The PDK used here is ASAP7 with modified .lib files: the timing, capacitance and power values were changed, while the .lef, .gds and wire RC files are unchanged. All results below are for the modified .lib, and differ from what the original PDK gives.

[config.mk]
export PLATFORM = asap7
export DESIGN_NAME = relu_sched
export DESIGN_NICKNAME = d
export VERILOG_FILES = /design/src/rtl/relu_sched.sv
export SDC_FILE = /design/constraint.sdc
export NUM_CORES = 1
export LEC_CHECK = 0
export BC_NLDM_LIB_FILES = /design/modified/asap7sc7p5t_AO_RVT_FF_nldm_211120.lib /design/modified/asap7sc7p5t_INVBUF_RVT_FF_nldm_220122.lib /design/modified/asap7sc7p5t_OA_RVT_FF_nldm_211120.lib /design/modified/asap7sc7p5t_SIMPLE_RVT_FF_nldm_211120.lib /design/modified/asap7sc7p5t_SEQ_RVT_FF_nldm_220123.lib
export BUFFER_PORTS_ARGS = -buffer_cell BUFx4_ASAP7_75t_R
export CORE_MARGIN = 0.5
export CORE_UTILIZATION = 32
export CORNER = BC
export CTS_BUF_LIST = BUFx2_ASAP7_75t_R BUFx4_ASAP7_75t_R BUFx8_ASAP7_75t_R
export DETAILED_ROUTE_END_ITERATION = 7
export PLACE_DENSITY = 0.53
export SYNTH_ARGS = -nofsm -noshare
export SYNTH_HDL_FRONTEND = slang
export SYNTH_SLANG_ARGS = --single-unit
[constraint.sdc]
# times in ps, capacitances in fF
create_clock -name clk -period 450 [get_ports clk]
set_input_delay 0 -clock clk [delete_from_list [all_inputs] [get_ports clk]]
set_output_delay 0 -clock clk [all_outputs]
set_load 0.5 [all_outputs]
[src/rtl/relu_sched.sv]
// relu_sched: credit-gated issue of one frame into a fixed-latency ReLU, buffered valid/ready output; `RELU_SCHED_ZERO_CNT_EN adds a zero-result counter
module relu_sched #(
    parameter int WIDTH      = 32,
    parameter int LAT        = 2,
    parameter int FIFO_DEPTH = 4,
    parameter int LEN_W      = 16
) (
    input  logic                    clk,
    input  logic                    rst,
    input  logic                    start,
    input  logic [LEN_W-1:0]        frame_len,
    output logic                    busy,
    output logic                    done,
    input  logic                    in_valid,
    output logic                    in_ready,
    input  logic signed [WIDTH-1:0] in_sum,
    input  logic signed [WIDTH-1:0] in_sum1,
    input  logic                    in_s2,
    output logic signed [WIDTH-1:0] relu_sum,
    output logic signed [WIDTH-1:0] relu_sum1,
    output logic                    relu_s2,
    input  logic signed [WIDTH-1:0] relu_out,
    output logic                    out_valid,
    input  logic                    out_ready,
    output logic signed [WIDTH-1:0] out_data,
    output logic                    out_last,
    output logic [LEN_W-1:0]        zero_cnt
);
    localparam int AW = $clog2(FIFO_DEPTH);
    localparam int CW = AW + 1;
    localparam int IW = $clog2(LAT + 2);
    typedef enum logic [1:0] {IDLE, ISSUE, DRAIN, DONE} state_t;
    state_t state, state_nx;
    logic [LEN_W-1:0] len, issued;
    logic [LAT:0] tag_v, tag_l;
    logic [WIDTH-1:0] mem [FIFO_DEPTH];
    logic [FIFO_DEPTH-1:0] mem_l;
    logic [AW-1:0] rptr, wptr;
    logic [CW-1:0] count;
    logic [IW-1:0] inflight;
    logic accept, push, pop, last_acc;
    always_comb begin
        inflight = '0;
        for (int i = 0; i <= LAT; i++) inflight = inflight + IW'(tag_v[i]);
    end
    // credit counts results already headed for the FIFO so the non-stallable pipe never overruns it
    assign in_ready  = state == ISSUE && issued < len && (32'(count) + 32'(inflight) < FIFO_DEPTH);
    assign accept    = in_valid && in_ready;
    assign last_acc  = issued == len - 1'b1;
    assign push      = tag_v[LAT];
    assign out_valid = count != '0;
    assign pop       = out_valid && out_ready;
    assign out_data  = out_valid ? mem[rptr] : '0;
    assign out_last  = out_valid && mem_l[rptr];
    assign busy      = state != IDLE;
    assign done      = state == DONE;
    always_comb begin
        state_nx = state;
        case (state)
            IDLE:    state_nx = start ? (frame_len == '0 ? DONE : ISSUE) : IDLE;
            ISSUE:   state_nx = accept && last_acc ? DRAIN : ISSUE;
            DRAIN:   state_nx = inflight == '0 && count == '0 ? DONE : DRAIN;
            default: state_nx = IDLE;
        endcase
    end
    always_ff @(posedge clk) begin
        if (rst) begin
            state     <= IDLE;
            len       <= '0;
            issued    <= '0;
            tag_v     <= '0;
            tag_l     <= '0;
            relu_sum  <= '0;
            relu_sum1 <= '0;
            relu_s2   <= 1'b0;
            rptr      <= '0;
            wptr      <= '0;
            count     <= '0;
            mem_l     <= '0;
        end else begin
            state <= state_nx;
            if (state == IDLE && start) begin
                len    <= frame_len;
                issued <= '0;
            end
            if (accept) begin
                relu_sum  <= in_sum;
                relu_sum1 <= in_sum1;
                relu_s2   <= in_s2;
                issued    <= issued + 1'b1;
            end
            tag_v <= {tag_v[LAT-1:0], accept};
            tag_l <= {tag_l[LAT-1:0], accept && last_acc};
            if (push) begin
                mem[wptr]   <= relu_out;
                mem_l[wptr] <= tag_l[LAT];
                wptr        <= wptr + 1'b1;
            end
            if (pop) rptr <= rptr + 1'b1;
            count <= count + CW'(push) - CW'(pop);
        end
    end
`ifdef RELU_SCHED_ZERO_CNT_EN
    logic [LEN_W-1:0] zc;
    always_ff @(posedge clk) begin
        if (rst || (state == IDLE && start)) zc <= '0;
        else if (push && relu_out == '0 && zc != '1) zc <= zc + 1'b1;
    end
    assign zero_cnt = zc;
`else
    assign zero_cnt = '0;
`endif
endmodule
[asap7_excerpts/config.mk]
# Some lines of asap7/config.mk
# The design's config.mk overrides what is set with ?=.
export DONT_USE_CELLS          = *x1p*_ASAP7* *xp*_ASAP7*
export DONT_USE_CELLS          += SDF* ICG*
export IO_PLACER_H             ?= M4
export IO_PLACER_V             ?= M5
export MIN_ROUTING_LAYER       ?= M2
export MIN_CLK_ROUTING_LAYER   ?= M4
export MAX_ROUTING_LAYER       ?= M7
[asap7_excerpts/tech.lef]
# Some lines of asap7/lef/asap7_tech_1x_201209.lef
LAYER M1
  TYPE ROUTING ;
  DIRECTION VERTICAL ;
  PITCH 0.036 ;
  WIDTH 0.018 ;
END M1
LAYER M2
  TYPE ROUTING ;
  DIRECTION HORIZONTAL ;
  WIDTH 0.018 ;
  PITCH 0.045 0.036 ;
END M2
LAYER M3
  TYPE ROUTING ;
  DIRECTION VERTICAL ;
  PITCH 0.036 ;
  WIDTH 0.018 ;
END M3
LAYER M4
  TYPE ROUTING ;
  DIRECTION HORIZONTAL ;
  PITCH 0.048 ;
  WIDTH 0.024 ;
END M4
LAYER M5
  TYPE ROUTING ;
  DIRECTION VERTICAL ;
  PITCH 0.048 ;
  WIDTH 0.024 ;
END M5
LAYER M6
  TYPE ROUTING ;
  DIRECTION HORIZONTAL ;
  PITCH 0.064 ;
  WIDTH 0.032 ;
END M6
LAYER M7
  TYPE ROUTING ;
  DIRECTION VERTICAL ;
  PITCH 0.064 ;
  WIDTH 0.032 ;
  TYPE ROUTING ;
  DIRECTION VERTICAL ;
END M7
# Some lines of asap7/lef/asap7sc7p5t_28_R_1x_220121a.lef
SITE asap7sc7p5t
  CLASS CORE ;
  SIZE 0.054 BY 0.270 ;
END asap7sc7p5t
[asap7_excerpts/setRC.tcl]
# Some lines of asap7/setRC.tcl
# kohm/um and fF/um, for estimates until the routed wires are extracted.
set_layer_rc -layer M2 -resistance 4.62311E-02 -capacitance 1.84542E-01
set_layer_rc -layer M3 -resistance 3.63251E-02 -capacitance 1.53955E-01
set_layer_rc -layer M4 -resistance 2.03083E-02 -capacitance 1.89434E-01
set_layer_rc -layer M5 -resistance 1.93005E-02 -capacitance 1.71593E-01
set_layer_rc -layer M6 -resistance 1.18619E-02 -capacitance 1.76146E-01
set_layer_rc -layer M7 -resistance 1.25311E-02 -capacitance 1.47030E-01
set_wire_rc -signal -resistance 3.23151E-02 -capacitance 1.73323E-01
set_wire_rc -clock -resistance 5.13971E-02 -capacitance 1.44549E-01
[asap7_excerpts/modified/cells.lib]
/* Modified .lib (not the original ASAP7 values) */
/* An excerpt, not the whole library; the values are the modified ones that the flow read. It holds,
   for a selection of cell families, the type with the most total area after synthesis of run 1.
   Some cells of the worst setup path after synthesis of run 1 are included. Some of that path's
   arcs have their delay table, with only the index points near the path's slews and loads. Of an
   arc's conditions, only those that set its delay on the path are kept. The other tables are
   samples, cut to their first index points. Units and nominal conditions, the same in each file,
   are given once. Everything else is left out. */
/* /design/modified/asap7sc7p5t_AO_RVT_FF_nldm_211120.lib (modified) */
library (asap7sc7p5t_AO_RVT_FF_nldm_211120) {
  delay_model : table_lookup;
  capacitive_load_unit (1,ff);
  leakage_power_unit : "1pW";
  time_unit : "1ps";
  voltage_unit : "1V";
  nom_voltage : 0.77;
  lu_table_template (delay_template_7x7_x1) {
    variable_1 : input_net_transition;
    variable_2 : total_output_net_capacitance;
  }
  power_lut_template (power_template_7x7_x1) {
    variable_1 : input_transition_time;
    variable_2 : total_output_net_capacitance;
  }
  cell (AO21x1_ASAP7_75t_R) {
    area : 0.08748;
    leakage_power () {
      value : 101.699;
    }
    pin (Y) {
      direction : output;
      function : "(A1 * A2) + (B)";
      timing () {
        related_pin : "B";
        timing_sense : positive_unate;
        timing_type : combinational;
        when : "(!A1 * A2)";
        cell_rise (delay_template_7x7_x1) {
          index_1 ("5, 10");
          index_2 ("0.72, 1.44, 2.88");
          values ( \
            "17.5831, 21.2121, 27.8725", \
            "20.1141, 23.6953, 30.3766" \
          );
        }
      }
      internal_power () {
        related_pin : "B";
        when : "(!A1 * !A2)";
        rise_power (power_template_7x7_x1) {
          index_1 ("5, 10");
          index_2 ("0.72, 1.44, 2.88");
          values ( \
            "0.125809, 0.131727, 0.13686", \
            "0.119768, 0.124638, 0.129951" \
          );
        }
      }
    }
    pin (A1) {
      direction : input;
      capacitance : 0.620008;
    }
    pin (A2) {
      direction : input;
      capacitance : 0.634173;
    }
    pin (B) {
      direction : input;
      capacitance : 0.634463;
    }
  }
}
/* /design/modified/asap7sc7p5t_INVBUF_RVT_FF_nldm_220122.lib (modified) */
library (asap7sc7p5t_INVBUF_RVT_FF_nldm_211120) {
  lu_table_template (delay_template_7x7_x1) {
    variable_1 : input_net_transition;
    variable_2 : total_output_net_capacitance;
  }
  cell (BUFx2_ASAP7_75t_R) {
    area : 0.0729;
    leakage_power () {
      value : 85.239;
    }
    pin (Y) {
      direction : output;
      function : "A";
      timing () {
        related_pin : "A";
        timing_sense : positive_unate;
        timing_type : combinational;
        cell_rise (delay_template_7x7_x1) {
          index_1 ("5, 10, 20, 40");
          index_2 ("2.88, 5.76, 11.52");
          values ( \
            "17.1148, 21.749, 30.5178", \
            "18.8505, 23.4876, 32.2548", \
            "21.9222, 26.5475, 35.3135", \
            "26.1979, 30.8385, 39.6881" \
          );
        }
      }
    }
    pin (A) {
      direction : input;
      capacitance : 0.496256;
    }
  }
  cell (INVx1_ASAP7_75t_R) {
    area : 0.04374;
    leakage_power () {
      value : 43.3795;
    }
    pin (Y) {
      direction : output;
      function : "!A";
      timing () {
        related_pin : "A";
        timing_sense : negative_unate;
        timing_type : combinational;
        cell_rise (delay_template_7x7_x1) {
          index_1 ("5, 10");
          index_2 ("0.72, 1.44");
          values ( \
            "6.84692, 9.45037", \
            "8.79538, 11.6673" \
          );
        }
      }
    }
    pin (A) {
      direction : input;
      capacitance : 0.711065;
    }
  }
}
/* /design/modified/asap7sc7p5t_OA_RVT_FF_nldm_211120.lib (modified) */
library (asap7sc7p5t_OA_RVT_FF_nldm_211120) {
  lu_table_template (delay_template_7x7_x1) {
    variable_1 : input_net_transition;
    variable_2 : total_output_net_capacitance;
  }
  power_lut_template (power_template_7x7_x1) {
    variable_1 : input_transition_time;
    variable_2 : total_output_net_capacitance;
  }
  cell (OA211x2_ASAP7_75t_R) {
    area : 0.11664;
    leakage_power () {
      value : 154.917;
    }
    pin (Y) {
      direction : output;
      function : "(A1 * B * C) + (A2 * B * C)";
      timing () {
        related_pin : "B";
        timing_sense : positive_unate;
        timing_type : combinational;
        when : "(A1 * A2 * C)";
        cell_fall (delay_template_7x7_x1) {
          index_1 ("10, 20, 40, 80");
          index_2 ("1.44, 2.88");
          values ( \
            "27.6976, 30.6307", \
            "30.8878, 33.8251", \
            "37.9871, 40.8915", \
            "49.6568, 52.7853" \
          );
        }
      }
      internal_power () {
        related_pin : "C";
        when : "(!A1 * A2 * B)";
        rise_power (power_template_7x7_x1) {
          index_1 ("5, 10, 20");
          index_2 ("1.44, 2.88");
          values ( \
            "0.476486, 0.488942", \
            "0.472067, 0.484102", \
            "0.466583, 0.47675" \
          );
        }
      }
    }
    pin (A1) {
      direction : input;
      capacitance : 0.584459;
    }
    pin (A2) {
      direction : input;
      capacitance : 0.616053;
    }
    pin (B) {
      direction : input;
      capacitance : 0.471978;
    }
    pin (C) {
      direction : input;
      capacitance : 0.483042;
    }
  }
}
/* /design/modified/asap7sc7p5t_SIMPLE_RVT_FF_nldm_211120.lib (modified) */
library (asap7sc7p5t_SIMPLE_RVT_FF_nldm_250407) {
  lu_table_template (delay_template_7x7) {
    variable_1 : input_net_transition;
    variable_2 : total_output_net_capacitance;
  }
  cell (AND2x2_ASAP7_75t_R) {
    area : 0.08748;
    cell_leakage_power : 75.8533;
    leakage_power () {
      value : 75.8533;
    }
    pin (Y) {
      direction : output;
      function : "(A * B)";
    }
    pin (A) {
      direction : input;
      capacitance : 0.599459;
    }
    pin (B) {
      direction : input;
      capacitance : 0.611632;
    }
  }
  cell (AND4x1_ASAP7_75t_R) {
    area : 0.10206;
    pin (Y) {
      direction : output;
      function : "(A * B * C * D)";
      timing () {
        related_pin : "C";
        timing_sense : positive_unate;
        timing_type : combinational;
        cell_rise (delay_template_7x7) {
          index_1 ("10, 20, 40");
          index_2 ("0.72, 1.44, 2.88");
          values ( \
            "21.3204, 24.122, 28.8105", \
            "22.7139, 25.5083, 30.1933", \
            "24.8465, 27.7306, 32.5203" \
          );
        }
      }
    }
    pin (A) {
      direction : input;
      capacitance : 0.697045;
    }
    pin (B) {
      direction : input;
      capacitance : 0.650691;
    }
    pin (C) {
      direction : input;
      capacitance : 0.648838;
    }
    pin (D) {
      direction : input;
      capacitance : 0.667859;
    }
  }
  cell (FAx1_ASAP7_75t_R) {
    area : 0.20412;
    cell_leakage_power : 111.981;
    leakage_power () {
      value : 111.981;
    }
    pin (CON) {
      direction : output;
      function : "(!A * !B) + (!A * !CI) + (!B * !CI)";
    }
    pin (SN) {
      direction : output;
      function : "(A * B * !CI) + (A * !B * CI) + (!A * B * CI) + (!A * !B * !CI)";
      timing () {
        related_pin : "CON";
        timing_sense : negative_unate;
        timing_type : combinational_fall;
        when : "(A * B * !CI)";
        cell_fall (delay_template_7x7) {
          index_1 ("20, 40, 80, 160");
          index_2 ("0.72, 1.44");
          values ( \
            "17.3718, 22.0859", \
            "21.849, 28.1782", \
            "27.2048, 35.6029", \
            "33.2549, 44.3678" \
          );
        }
      }
    }
    pin (A) {
      direction : input;
      capacitance : 1.87982;
    }
    pin (B) {
      direction : input;
      capacitance : 2.06262;
    }
    pin (CI) {
      direction : input;
      capacitance : 1.51919;
    }
  }
  cell (NAND2x1_ASAP7_75t_R) {
    area : 0.08748;
    cell_leakage_power : 94.1994;
    leakage_power () {
      value : 94.1994;
    }
    pin (Y) {
      direction : output;
      function : "(!A) + (!B)";
      timing () {
        related_pin : "A";
        timing_sense : negative_unate;
        timing_type : combinational;
        cell_rise (delay_template_7x7) {
          index_1 ("5, 10");
          index_2 ("0.72, 1.44, 2.88");
          values ( \
            "8.37534, 10.5378, 14.7412", \
            "10.1455, 12.3209, 16.5529" \
          );
        }
      }
    }
    pin (A) {
      direction : input;
      capacitance : 0.852394;
    }
    pin (B) {
      direction : input;
      capacitance : 0.853634;
    }
  }
  cell (NOR2x1_ASAP7_75t_R) {
    area : 0.08748;
    cell_leakage_power : 47.7078;
    leakage_power () {
      value : 47.7078;
    }
    pin (Y) {
      direction : output;
      function : "(!A * !B)";
      timing () {
        related_pin : "B";
        timing_sense : negative_unate;
        timing_type : combinational;
        cell_rise (delay_template_7x7) {
          index_1 ("10, 20");
          index_2 ("0.72, 1.44");
          values ( \
            "11.2466, 14.4281", \
            "13.9517, 18.2108" \
          );
        }
      }
    }
    pin (A) {
      direction : input;
      capacitance : 1.00228;
    }
    pin (B) {
      direction : input;
      capacitance : 1.01585;
    }
  }
  cell (OR2x2_ASAP7_75t_R) {
    area : 0.08748;
    cell_leakage_power : 95.0511;
    leakage_power () {
      value : 95.0511;
    }
    pin (Y) {
      direction : output;
      function : "(A) + (B)";
    }
    pin (A) {
      direction : input;
      capacitance : 0.442072;
    }
    pin (B) {
      direction : input;
      capacitance : 0.440472;
    }
  }
  cell (OR5x1_ASAP7_75t_R) {
    area : 0.11664;
    pin (Y) {
      direction : output;
      function : "(A) + (B) + (C) + (D) + (E)";
      timing () {
        related_pin : "B";
        timing_sense : positive_unate;
        timing_type : combinational;
        cell_fall (delay_template_7x7) {
          index_1 ("5, 10, 20");
          index_2 ("0.72, 1.44");
          values ( \
            "32.5904, 36.342", \
            "33.719, 37.4599", \
            "36.1618, 39.9059" \
          );
        }
      }
    }
    pin (A) {
      direction : input;
      capacitance : 0.436852;
    }
    pin (B) {
      direction : input;
      capacitance : 0.402308;
    }
    pin (C) {
      direction : input;
      capacitance : 0.400765;
    }
    pin (D) {
      direction : input;
      capacitance : 0.401078;
    }
    pin (E) {
      direction : input;
      capacitance : 0.43247;
    }
  }
  cell (TIELOx1_ASAP7_75t_R) {
    area : 0.04374;
    cell_leakage_power : 1.03192;
    leakage_power () {
      value : 1.03192;
    }
    pin (L) {
      direction : output;
      function : "0";
    }
  }
  cell (XNOR2x2_ASAP7_75t_R) {
    area : 0.16038;
    cell_leakage_power : 132.754;
    leakage_power () {
      value : 132.754;
    }
    pin (Y) {
      direction : output;
      function : "(A * B) + (!A * !B)";
      timing () {
        related_pin : "A";
        timing_sense : non_unate;
        timing_type : combinational;
        cell_rise (delay_template_7x7) {
          index_1 ("5, 10");
          index_2 ("1.44, 2.88");
          values ( \
            "23.4309, 25.9931", \
            "24.7365, 27.3048" \
          );
        }
      }
    }
    pin (A) {
      direction : input;
      capacitance : 1.0606;
    }
    pin (B) {
      direction : input;
      capacitance : 0.994053;
    }
  }
}
/* /design/modified/asap7sc7p5t_SEQ_RVT_FF_nldm_220123.lib (modified) */
library (asap7sc7p5t_SEQ_RVT_FF_nldm_220123) {
  lu_table_template (delay_template_7x7) {
    variable_1 : input_net_transition;
    variable_2 : total_output_net_capacitance;
  }
  power_lut_template (passive_power_template_7x1) {
    variable_1 : input_transition_time;
  }
  cell (DFFHQNx1_ASAP7_75t_R) {
    area : 0.2916;
    leakage_power () {
      value : 195.907;
    }
    pin (QN) {
      direction : output;
      function : "IQN";
      timing () {
        related_pin : "CLK";
        timing_sense : non_unate;
        timing_type : rising_edge;
        cell_fall (delay_template_7x7) {
          index_1 ("5, 10");
          index_2 ("1.44, 2.88, 5.76, 11.52");
          values ( \
            "32.2101, 37.409, 45.383, 58.6828", \
            "33.5854, 38.7855, 46.7586, 60.0452" \
          );
        }
      }
    }
    pin (CLK) {
      direction : input;
      capacitance : 0.53245;
      internal_power () {
        when : "(!D * !QN)";
        fall_power (passive_power_template_7x1) {
          index_1 ("5, 10, 20");
          values ( \
            "1.08031, 1.07159, 1.06383" \
          );
        }
      }
    }
    pin (D) {
      direction : input;
      capacitance : 0.633777;
    }
    ff (IQN,IQNN) {
      clocked_on : "CLK";
      next_state : "!D";
    }
  }
}
# results with the modified .lib
* The excerpt's cells in the synthesized netlist of run 1
** Instances and area
- DFFHQNx1 :: count 246, area 71.734 sq um
- OA211x2 :: count 157, area 18.312 sq um
- AO21x1 :: count 146, area 12.772 sq um
- NOR2x1 :: count 143, area 12.510 sq um
- BUFx2 :: count 112, area 8.165 sq um
- NAND2x1 :: count 86, area 7.523 sq um
- INVx1 :: count 170, area 7.436 sq um
- OR2x2 :: count 69, area 6.036 sq um
- XNOR2x2 :: count 21, area 3.368 sq um
- AND2x2 :: count 17, area 1.487 sq um
- AND4x1 :: count 11, area 1.123 sq um
- FAx1 :: count 2, area 0.408 sq um
- OR5x1 :: count 3, area 0.350 sq um
- TIELOx1 :: count 1, area 0.044 sq um
- types not in the excerpt (21) :: count 151, area 16.534 sq um
- all cells :: count 1335, area 167.801 sq um

* Worst setup path after synthesis of run 1, arc by arc
No wires, ideal clock.
** Start of the path
- Path kind :: register to register
- Launch clock arrival :: 0.0 ps
** Arcs
- DFFHQNx1 :: arc CLK -> QN, edges rise -> fall, slew at the input 0.0 ps, load capacitance 3.06 fF, arc delay 36.5 ps, arrival at the output 36.5 ps
- FAx1 :: arc B -> CON, edges fall -> rise, slew at the input 23.1 ps, load capacitance 1.45 fF, arc delay 38.1 ps, arrival at the output 74.6 ps
- FAx1 :: arc CON -> SN, edges rise -> fall, slew at the input 53.1 ps, load capacitance 0.87 fF, arc delay 25.0 ps, arrival at the output 99.6 ps
- OA211x2 :: arc B -> Y, edges fall -> fall, slew at the input 37.1 ps, load capacitance 0.40 fF, arc delay 34.9 ps, arrival at the output 134.5 ps
- OR5x1 :: arc B -> Y, edges fall -> fall, slew at the input 8.8 ps, load capacitance 1.01 fF, arc delay 35.0 ps, arrival at the output 169.5 ps
- NOR2x1 :: arc B -> Y, edges fall -> rise, slew at the input 15.3 ps, load capacitance 1.30 fF, arc delay 15.7 ps, arrival at the output 185.2 ps
- AND4x1 :: arc C -> Y, edges rise -> rise, slew at the input 20.3 ps, load capacitance 2.65 fF, arc delay 29.5 ps, arrival at the output 214.6 ps
- OA211x2 :: arc B -> Y, edges rise -> rise, slew at the input 21.1 ps, load capacitance 0.50 fF, arc delay 21.9 ps, arrival at the output 236.5 ps
- BUFx2 :: arc A -> Y, edges rise -> rise, slew at the input 7.9 ps, load capacitance 3.79 fF, arc delay 19.6 ps, arrival at the output 256.1 ps
- BUFx2 :: arc A -> Y, edges rise -> rise, slew at the input 16.2 ps, load capacitance 7.21 fF, arc delay 27.6 ps, arrival at the output 283.7 ps
- AND4x1 :: arc C -> Y, edges rise -> rise, slew at the input 27.5 ps, load capacitance 0.63 fF, arc delay 23.1 ps, arrival at the output 306.8 ps
- AO21x1 :: arc B -> Y, edges rise -> rise, slew at the input 9.9 ps, load capacitance 0.63 fF, arc delay 19.6 ps, arrival at the output 326.5 ps
** End of the path
- Arrival :: 326.5 ps
- Data required time :: 436.9 ps
- Path slack :: 110.4 ps

# results with the modified .lib
==> results of run 1 <==
repair_timing:
item | in CTS | in global routing
hold buffers | 340 | 11
endpoints found under the hold margin | 230 | 11
setup buffers | 0 | 0
layout by cell type, fill, tap and decap left out, types with 2 or more instances in the layout:
cell type | synthesis | final
BUFx8 | 0 | 45
INVx1 | 170 | 169
NOR3x1 | 4 | 4
AND5x1 | 4 | 4
OR3x1 | 21 | 21
AOI22x1 | 2 | 2
AND3x1 | 16 | 13
BUFx6f | 0 | 5
OA211x2 | 157 | 157
OR4x1 | 15 | 15
TIELOx1 | 1 | 16
BUFx4 | 0 | 232
XNOR2x2 | 21 | 21
BUFx2 | 112 | 352
AND4x1 | 11 | 11
OR2x2 | 69 | 69
AO21x1 | 146 | 146
OA21x2 | 42 | 42
AOI21x1 | 12 | 12
NAND2x1 | 86 | 86
AND2x2 | 17 | 17
DFFHQNx1 | 246 | 245
AO32x1 | 4 | 4
MAJx2 | 2 | 2
FAx1 | 2 | 2
BUFx3 | 0 | 7
AND3x2 | 0 | 3
INVx2 | 0 | 2
NOR2x1 | 143 | 143
AO22x1 | 8 | 8
XOR2x2 | 4 | 4
OR5x1 | 3 | 3
OAI21x1 | 9 | 9
power by group through the flow:
stage	sequential [mW]	clock [mW]	combinational, mW
final	1.48	0.971	1.14
after global routing	1.49	1.02	1.18
after CTS	1.48	0.989	1.15
after detailed placement	1.52	0	1.07
after global placement	1.52	0	1.07
after floorplan	1.49	0	0.779
flip-flops by register name, indices dropped and copies added, names as in the netlist, 4 cells and up, named ones only:
signal / flops
mem: 128
relu_sum1: 32
relu_sum: 32
issued: 16
len: 16
mem_l: 4
path summary, 6_finish.rpt:
path                                  from       endpoint  slack, ps  cells past startpoint
worst max-delay path              tag_v[2]  relu_sum1[21]         41                     10
worst min-delay path            in_sum[21]   relu_sum[21]          4                      5
worst max register to register    tag_v[2]  relu_sum1[21]         41                     10
worst min register to register    tag_l[0]       tag_l[1]         34                      1
worst reg2reg max path, stage by stage, from the launching register on:
cell,delay (ps)
DFFHQNx1,50
FAx1,75
OA211x2,38
OR5x1,36
NOR2x1,18
AND4x1,31
OAI21x1,29
BUFx3,45
OR2x2,44
BUFx2,16
OA211x2,25
metal layers:
metal | GRT usage, % | part of all wire (%) | vias to the layer above | wire [um]
M7 | 0 | 0 | - | 0
M6 | 0 | 0 | 0 | 0
M5 | 2.60 | 4.6 | 0 | 179
M4 | 2.37 | 7.2 | 209 | 277
M3 | 16.6 | 48 | 588 | 1850
M2 | 17.6 | 40 | 6994 | 1550
M1 | - | - | 5452 | -
through the flow:
step | hold slack, ps | instances
finish | 4.38 | 2049
floorplan | 12.4 | 1350
global route | 0.103 | 2049
detailed placement | 32.2 | 1636
global placement | 32.1 | 1636
CTS | -2.45 | 2038
cell families after synthesis:
logic type | synth area share, %
other | 0.0261
buffers and inverters | 9.37
adders and majority gates | 0.400
and+or+nand+nor | 21.0
AOI/OAI and AO/OA | 24.1
DFF | 42.7
xor gates and xnor gates | 2.39
final cells by class:
cell class | count | area, um2
sequential | 246 | 71.7
tap | 168 | 4.90
fill | 2583 | 294
tie | 16 | 0.700
inverter | 170 | 7.45
clock buffer | 59 | 9.27
multi-input combinational | 805 | 80.4
clock inverter | 3 | 0.233
timing repair buffer | 582 | 49.3
==> metrics.yaml, run 1 <==
sta:
  worst_slew_pin_slew_ps: 223
  fin_setup_tns_ps: 0
  setup-violations-final: 0
  fin_crit_sh_pct: 90.9
  max_freq_mhz: 2440
  slew-limit-headroom_pct: 30.2
  finalHoldViolCount: 0
  drv_slew: 0
  rsz0062_at_grt: "false"
  clock_skew_ps: 4.53
  min_period_ps: 409
  fin_ws_ps: 40.8
worst_setup_path:
  cp-end-kind: "flip-flop"
  start_kind: "flip-flop"
  cpPeakStageDelay_ps: 74
  worstSetupPathType: "flip-flop to flip-flop"
  crit_fanout: 42
  cpMaxStageDelayCell: "FAx1"
  required_ps: 516
  cpLargestDelayFamily: "simple AND/OR/NAND/NOR gates"
  crit_chain: "FAx1 -> OA211x2 -> OR5x1 -> NOR2x1 -> AND4x1 -> OAI21x1 -> BUFx3 -> OR2x2 -> BUFx2 -> OA211x2"
  crit_top_cell: "OA211x2"
  critPathBufInv: 2
  arrival_ps: 475
pwr:
  swShare_pct: 18.3
  pwr-share-seq_pct: 41.2
  power_frac_clock_pct: 27.0
  intPower_mw: 2.94
  total_power_mw: 3.59
  worst_ir_drop_vdd_v: 0.00327
  p_switching_mw: 0.658
  power_frac_comb_pct: 31.8
  power_density_nw_per_um2: 16100
  p_leak_nw: 170
global_routing:
  grt_max_degree: 87
  grt_pass1_vias: 12600
  grt_overflow: 0
  grt_pass1_wl_um: 5970
  track_usage_pct: 8.07
synthesis:
  synth-seq-cells: 246
  synth_async_sr_flop_share_pct: 0
  synth_top_cells_by_count: "DFFHQNx1, INVx1, OA211x2, AO21x1, NOR2x1"
  ys_seq_area_share_pct: 42.7
  synth_top_cell_area_share_pct: 42.7
  synth_top_cell_by_area: "DFFHQNx1"
  yosysMostFrequentCell: "DFFHQNx1"
  avgSynthCellArea_um2: 0.126
  ys_warn_count: 1
  ys_types: 35
  netlist_area_um2: 168
  postSynthCellCount: 1335
  synth-main-ff-cell: "DFFHQNx1"
  synth_area_leaders: "DFFHQNx1, OA211x2, AO21x1"
clock_tree:
  cts_max_level: 2
  cts_resized: 0
  cts_buffers: 37
  worstSkewPairLatency_ps: 70
  cts_tree: "done"
  cts_buffer_depth: 3
  clk_pin_slew_ps: 12
  cts_root_buf: "BUFx8"
  clock_sinks: 246
placed_design:
  finalWeightedCongestion: 0.545
  dpl-instance-area_um2: 189
  pre_cts_ws_ps: 57.3
  io_buffers: 219
  hpwlAfterDp_um: 2360
min_path:
  min_path_type: "primary input to flip-flop"
final_layout:
  drive_above_1_share_pct: 51.4
  fin_area_um2: 224
  num_antenna_cells: 0
  nNetsFinal: 1978
  syn2layout_area_growth_pct: 33.5
  utilization_pct: 43.2
route:
  post_drt_via_cell_ratio: 6.46
  drc: 0
  drt-total-wl_um: 3850
  ant_nets: 0
  vias: 13200
  wl_per_cell_um: 1.88
  drt_iter0_markers: 239
  firstDrtPassIters: 4
die:
  boundaryPins: 236
  die_h_um: 23.9
  die_w_um: 23.9
  coreArea_um2: 518
  die_area_um2: 571
  num_rows: 84
  initial_utilization_pct: 32.4
run:
  cap_violations: 0
status:
  status: "complete, no violations"
(Power assumes the default switching activity.)
==> run 2, diff against run 1 <==
==> constraint.sdc (replaced) <==
# times in ps, capacitances in fF
create_clock -name clk -period 450 [get_ports clk]
set_input_delay 45 -clock clk [delete_from_list [all_inputs] [get_ports clk]]
set_output_delay 45 -clock clk [all_outputs]
set_load 0.5 [all_outputs]
# results with the modified .lib
==> run 2 against run 1 <==
Effect of this change: clock power down 1%; power down 2.7%; routed wire length down 6.4%; sequential share of layout area up 4.1 points; cell area down 11%; final cell count down 17%; first-iteration DRC count down 12%; critical path type unchanged; largest power group unchanged.
==> metrics.yaml, run 2 (synthesis results as in run 1) <==
pwr:
  worst_ir_drop_vdd_v: 0.00328  # +0.36%
  p_leak_nw: 153  # -10%
  power_density_nw_per_um2: 17600  # +9.6%
global_routing:
  grt_pass1_wl_um: 5510  # -7.6%
  grt_pass1_vias: 10800  # -15%
  grt_overflow: 0  # unchanged
  grt_max_degree: 91  # +4.6%
  track_usage_pct: 7.58  # -0.49 points
placed_design:
  hpwlAfterDp_um: 2390  # +1.7%
  dpl-instance-area_um2: 189  # +0.22%
  io_buffers: 219  # unchanged
  pre_cts_ws_ps: 65.0  # +7.64 ps
  finalWeightedCongestion: 0.542  # -0.62%
final_layout:
  fill_cells: 2489  # -3.6%
  syn2layout_area_growth_pct: 18.4
  drive_above_1_share_pct: 40.5  # -11 points
  final_common_cell: "DFFHQNx1"
  final_cell_mix: "DFFHQNx1, BUFx4, INVx1, OA211x2, AO21x1"
  top_register: "mem"
  nNetsFinal: 1631  # -18%
  largest_reg_flops: 128  # unchanged
  utilization_pct: 38.4  # -4.9 points
  fin_area_um2: 199  # -11%
  reg.largest.list: "mem x128, relu_sum1 x32, relu_sum x32"
  num_antenna_cells: 0  # unchanged
sta:
  fin_ws_ps: 58.8  # +18.0 ps
  clock_skew_ps: 4.06  # -0.469 ps
  worst_slew_pin_slew_ps: 154  # -69.0 ps
  finalHoldViolCount: 0  # unchanged
  drv_slew: 0  # unchanged
  rsz0062_at_grt: "false"
  min_period_ps: 391  # -18.0 ps
  slew-limit-headroom_pct: 51.8  # +22 points
  setup-violations-final: 0  # unchanged
  fin_crit_sh_pct: 86.9  # -4.0 points
  max_freq_mhz: 2560  # +4.6%
  hold-worst-slack_ps: 5.35  # +0.971 ps
  fin_setup_tns_ps: 0  # unchanged
die:
  die_w_um: 23.9  # unchanged
  boundaryPins: 236  # unchanged
  initial_utilization_pct: 32.4  # unchanged
  die_area_um2: 571  # unchanged
  die_h_um: 23.9  # unchanged
  coreArea_um2: 518  # unchanged
  num_rows: 84  # unchanged
clock_tree:
  cts_resized: 0  # unchanged
  cts_max_level: 2  # unchanged
  clock_sinks: 246  # unchanged
  cts_buffers: 37  # unchanged
  cts_root_buf: "BUFx8"
  cts_tree: "done"
  cts_buffer_depth: 3  # unchanged
  post-cts-setup-buffers: 0  # unchanged
  worstSkewPairLatency_ps: 70  # about the same
  ctsHoldBuffers: 0  # -100%
  clk_pin_slew_ps: 12  # about the same
route:
  vias: 11500  # -13%
  ant_nets: 0  # unchanged
  post_drt_via_cell_ratio: 6.77  # +4.7%
  drt-total-wl_um: 3610  # -6.4%
  drt_iter0_markers: 211  # -12%
  drc: 0  # unchanged
  wl_per_cell_um: 2.11  # +13%
  firstDrtPassIters: 3  # -1
worst_setup_path:
  cpPeakStageDelay_ps: 75  # about the same
  cp-end-kind: "flip-flop"
  cpLargestDelayFamily: "simple AND/OR/NAND/NOR gates"
  rr_worst_depth: 9  # -1
  arrival_ps: 457  # -17 ps
  r2r-end: "relu_sum1[27]"
  critPathBufInv: 1  # -1
  required_ps: 516  # about the same
  crit_fanout: 50  # +19%
  rrSetupSlack_ps: 59  # +18 ps
  worstSetupPathType: "flip-flop to flip-flop"
  reg2reg_from: "tag_v[2]"
  start_kind: "flip-flop"
  crit_top_cell: "OA211x2"
  crit_chain: "FAx1 -> OA211x2 -> OR5x1 -> NOR2x1 -> AND4x1 -> OAI21x1 -> BUFx6f -> OR2x2 -> OA211x2"
  cpMaxStageDelayCell: "FAx1"
min_path:
  min_from: "frame_len[15]"
  min_path_type: "primary input to flip-flop"
  holdPathStages: 2  # -3
  holdPathEnd: "len[15]"
run:
  cap_violations: 0  # unchanged
status:
  status: "complete, no violations"
run 2: area by class of cell:
type | instances | area, um2 | share of cell area (%)
clock buffers | 58 | 9.03 | 4.54
clock inverters | 7 | 0.423 | 0.213
inverters | 170 | 7.45 | 3.75
multi-input cells | 805 | 80.4 | 40.4
flip-flops and latches | 246 | 71.7 | 36.1
well taps | 168 | 4.90 | 2.47
tie cells | 16 | 0.700 | 0.352
repair buffers | 235 | 24.1 | 12.1
run 2: worst max-delay path by stage:
stage | to | startpoint | cells after the start
after floorplan | issued[8] | tag_v[1] | 10
after global placement | relu_sum1[26] | tag_v[2] | 9
after detailed placement | relu_sum1[19] | tag_v[2] | 9
after CTS | in_ready | tag_v[2] | 6
after global routing | issued[2] | tag_v[2] | 9
final | relu_sum1[27] | tag_v[2] | 9
run 2: where the power goes:
| part | internal, mW | switching [mW] |
|---|---|---|
| clock | 0.645 | 0.316 |
| sequential | 1.41 | 0.0540 |
| combinational | 0.795 | 0.275 |
| total | 2.85 | 0.645 |
run 2: worst reg2reg max path, stage by stage, from the launching register on:
cell	delay (ps)
DFFHQNx1	50
FAx1	75
OA211x2	38
OR5x1	36
NOR2x1	18
AND4x1	31
OAI21x1	30
BUFx6f	34
OR2x2	49
OA211x2	26
run 2: metal layers:
metal  track usage, %  wire, um  vias to the layer above
M1                  -         -                     4761
M2               16.7      1440                     6040
M3               14.4      1620                      526
M4               3.15       328                      209
M5               2.91       221                        2
M6                  0         0                        0
M7                  0         0                        -
run 2: metrics by stage:
step,instances,power [mW]
finish,1705,3.50
global route,1705,3.59
CTS,1705,3.52
detailed placement,1640,2.58
global placement,1640,2.58
floorplan,1350,2.27
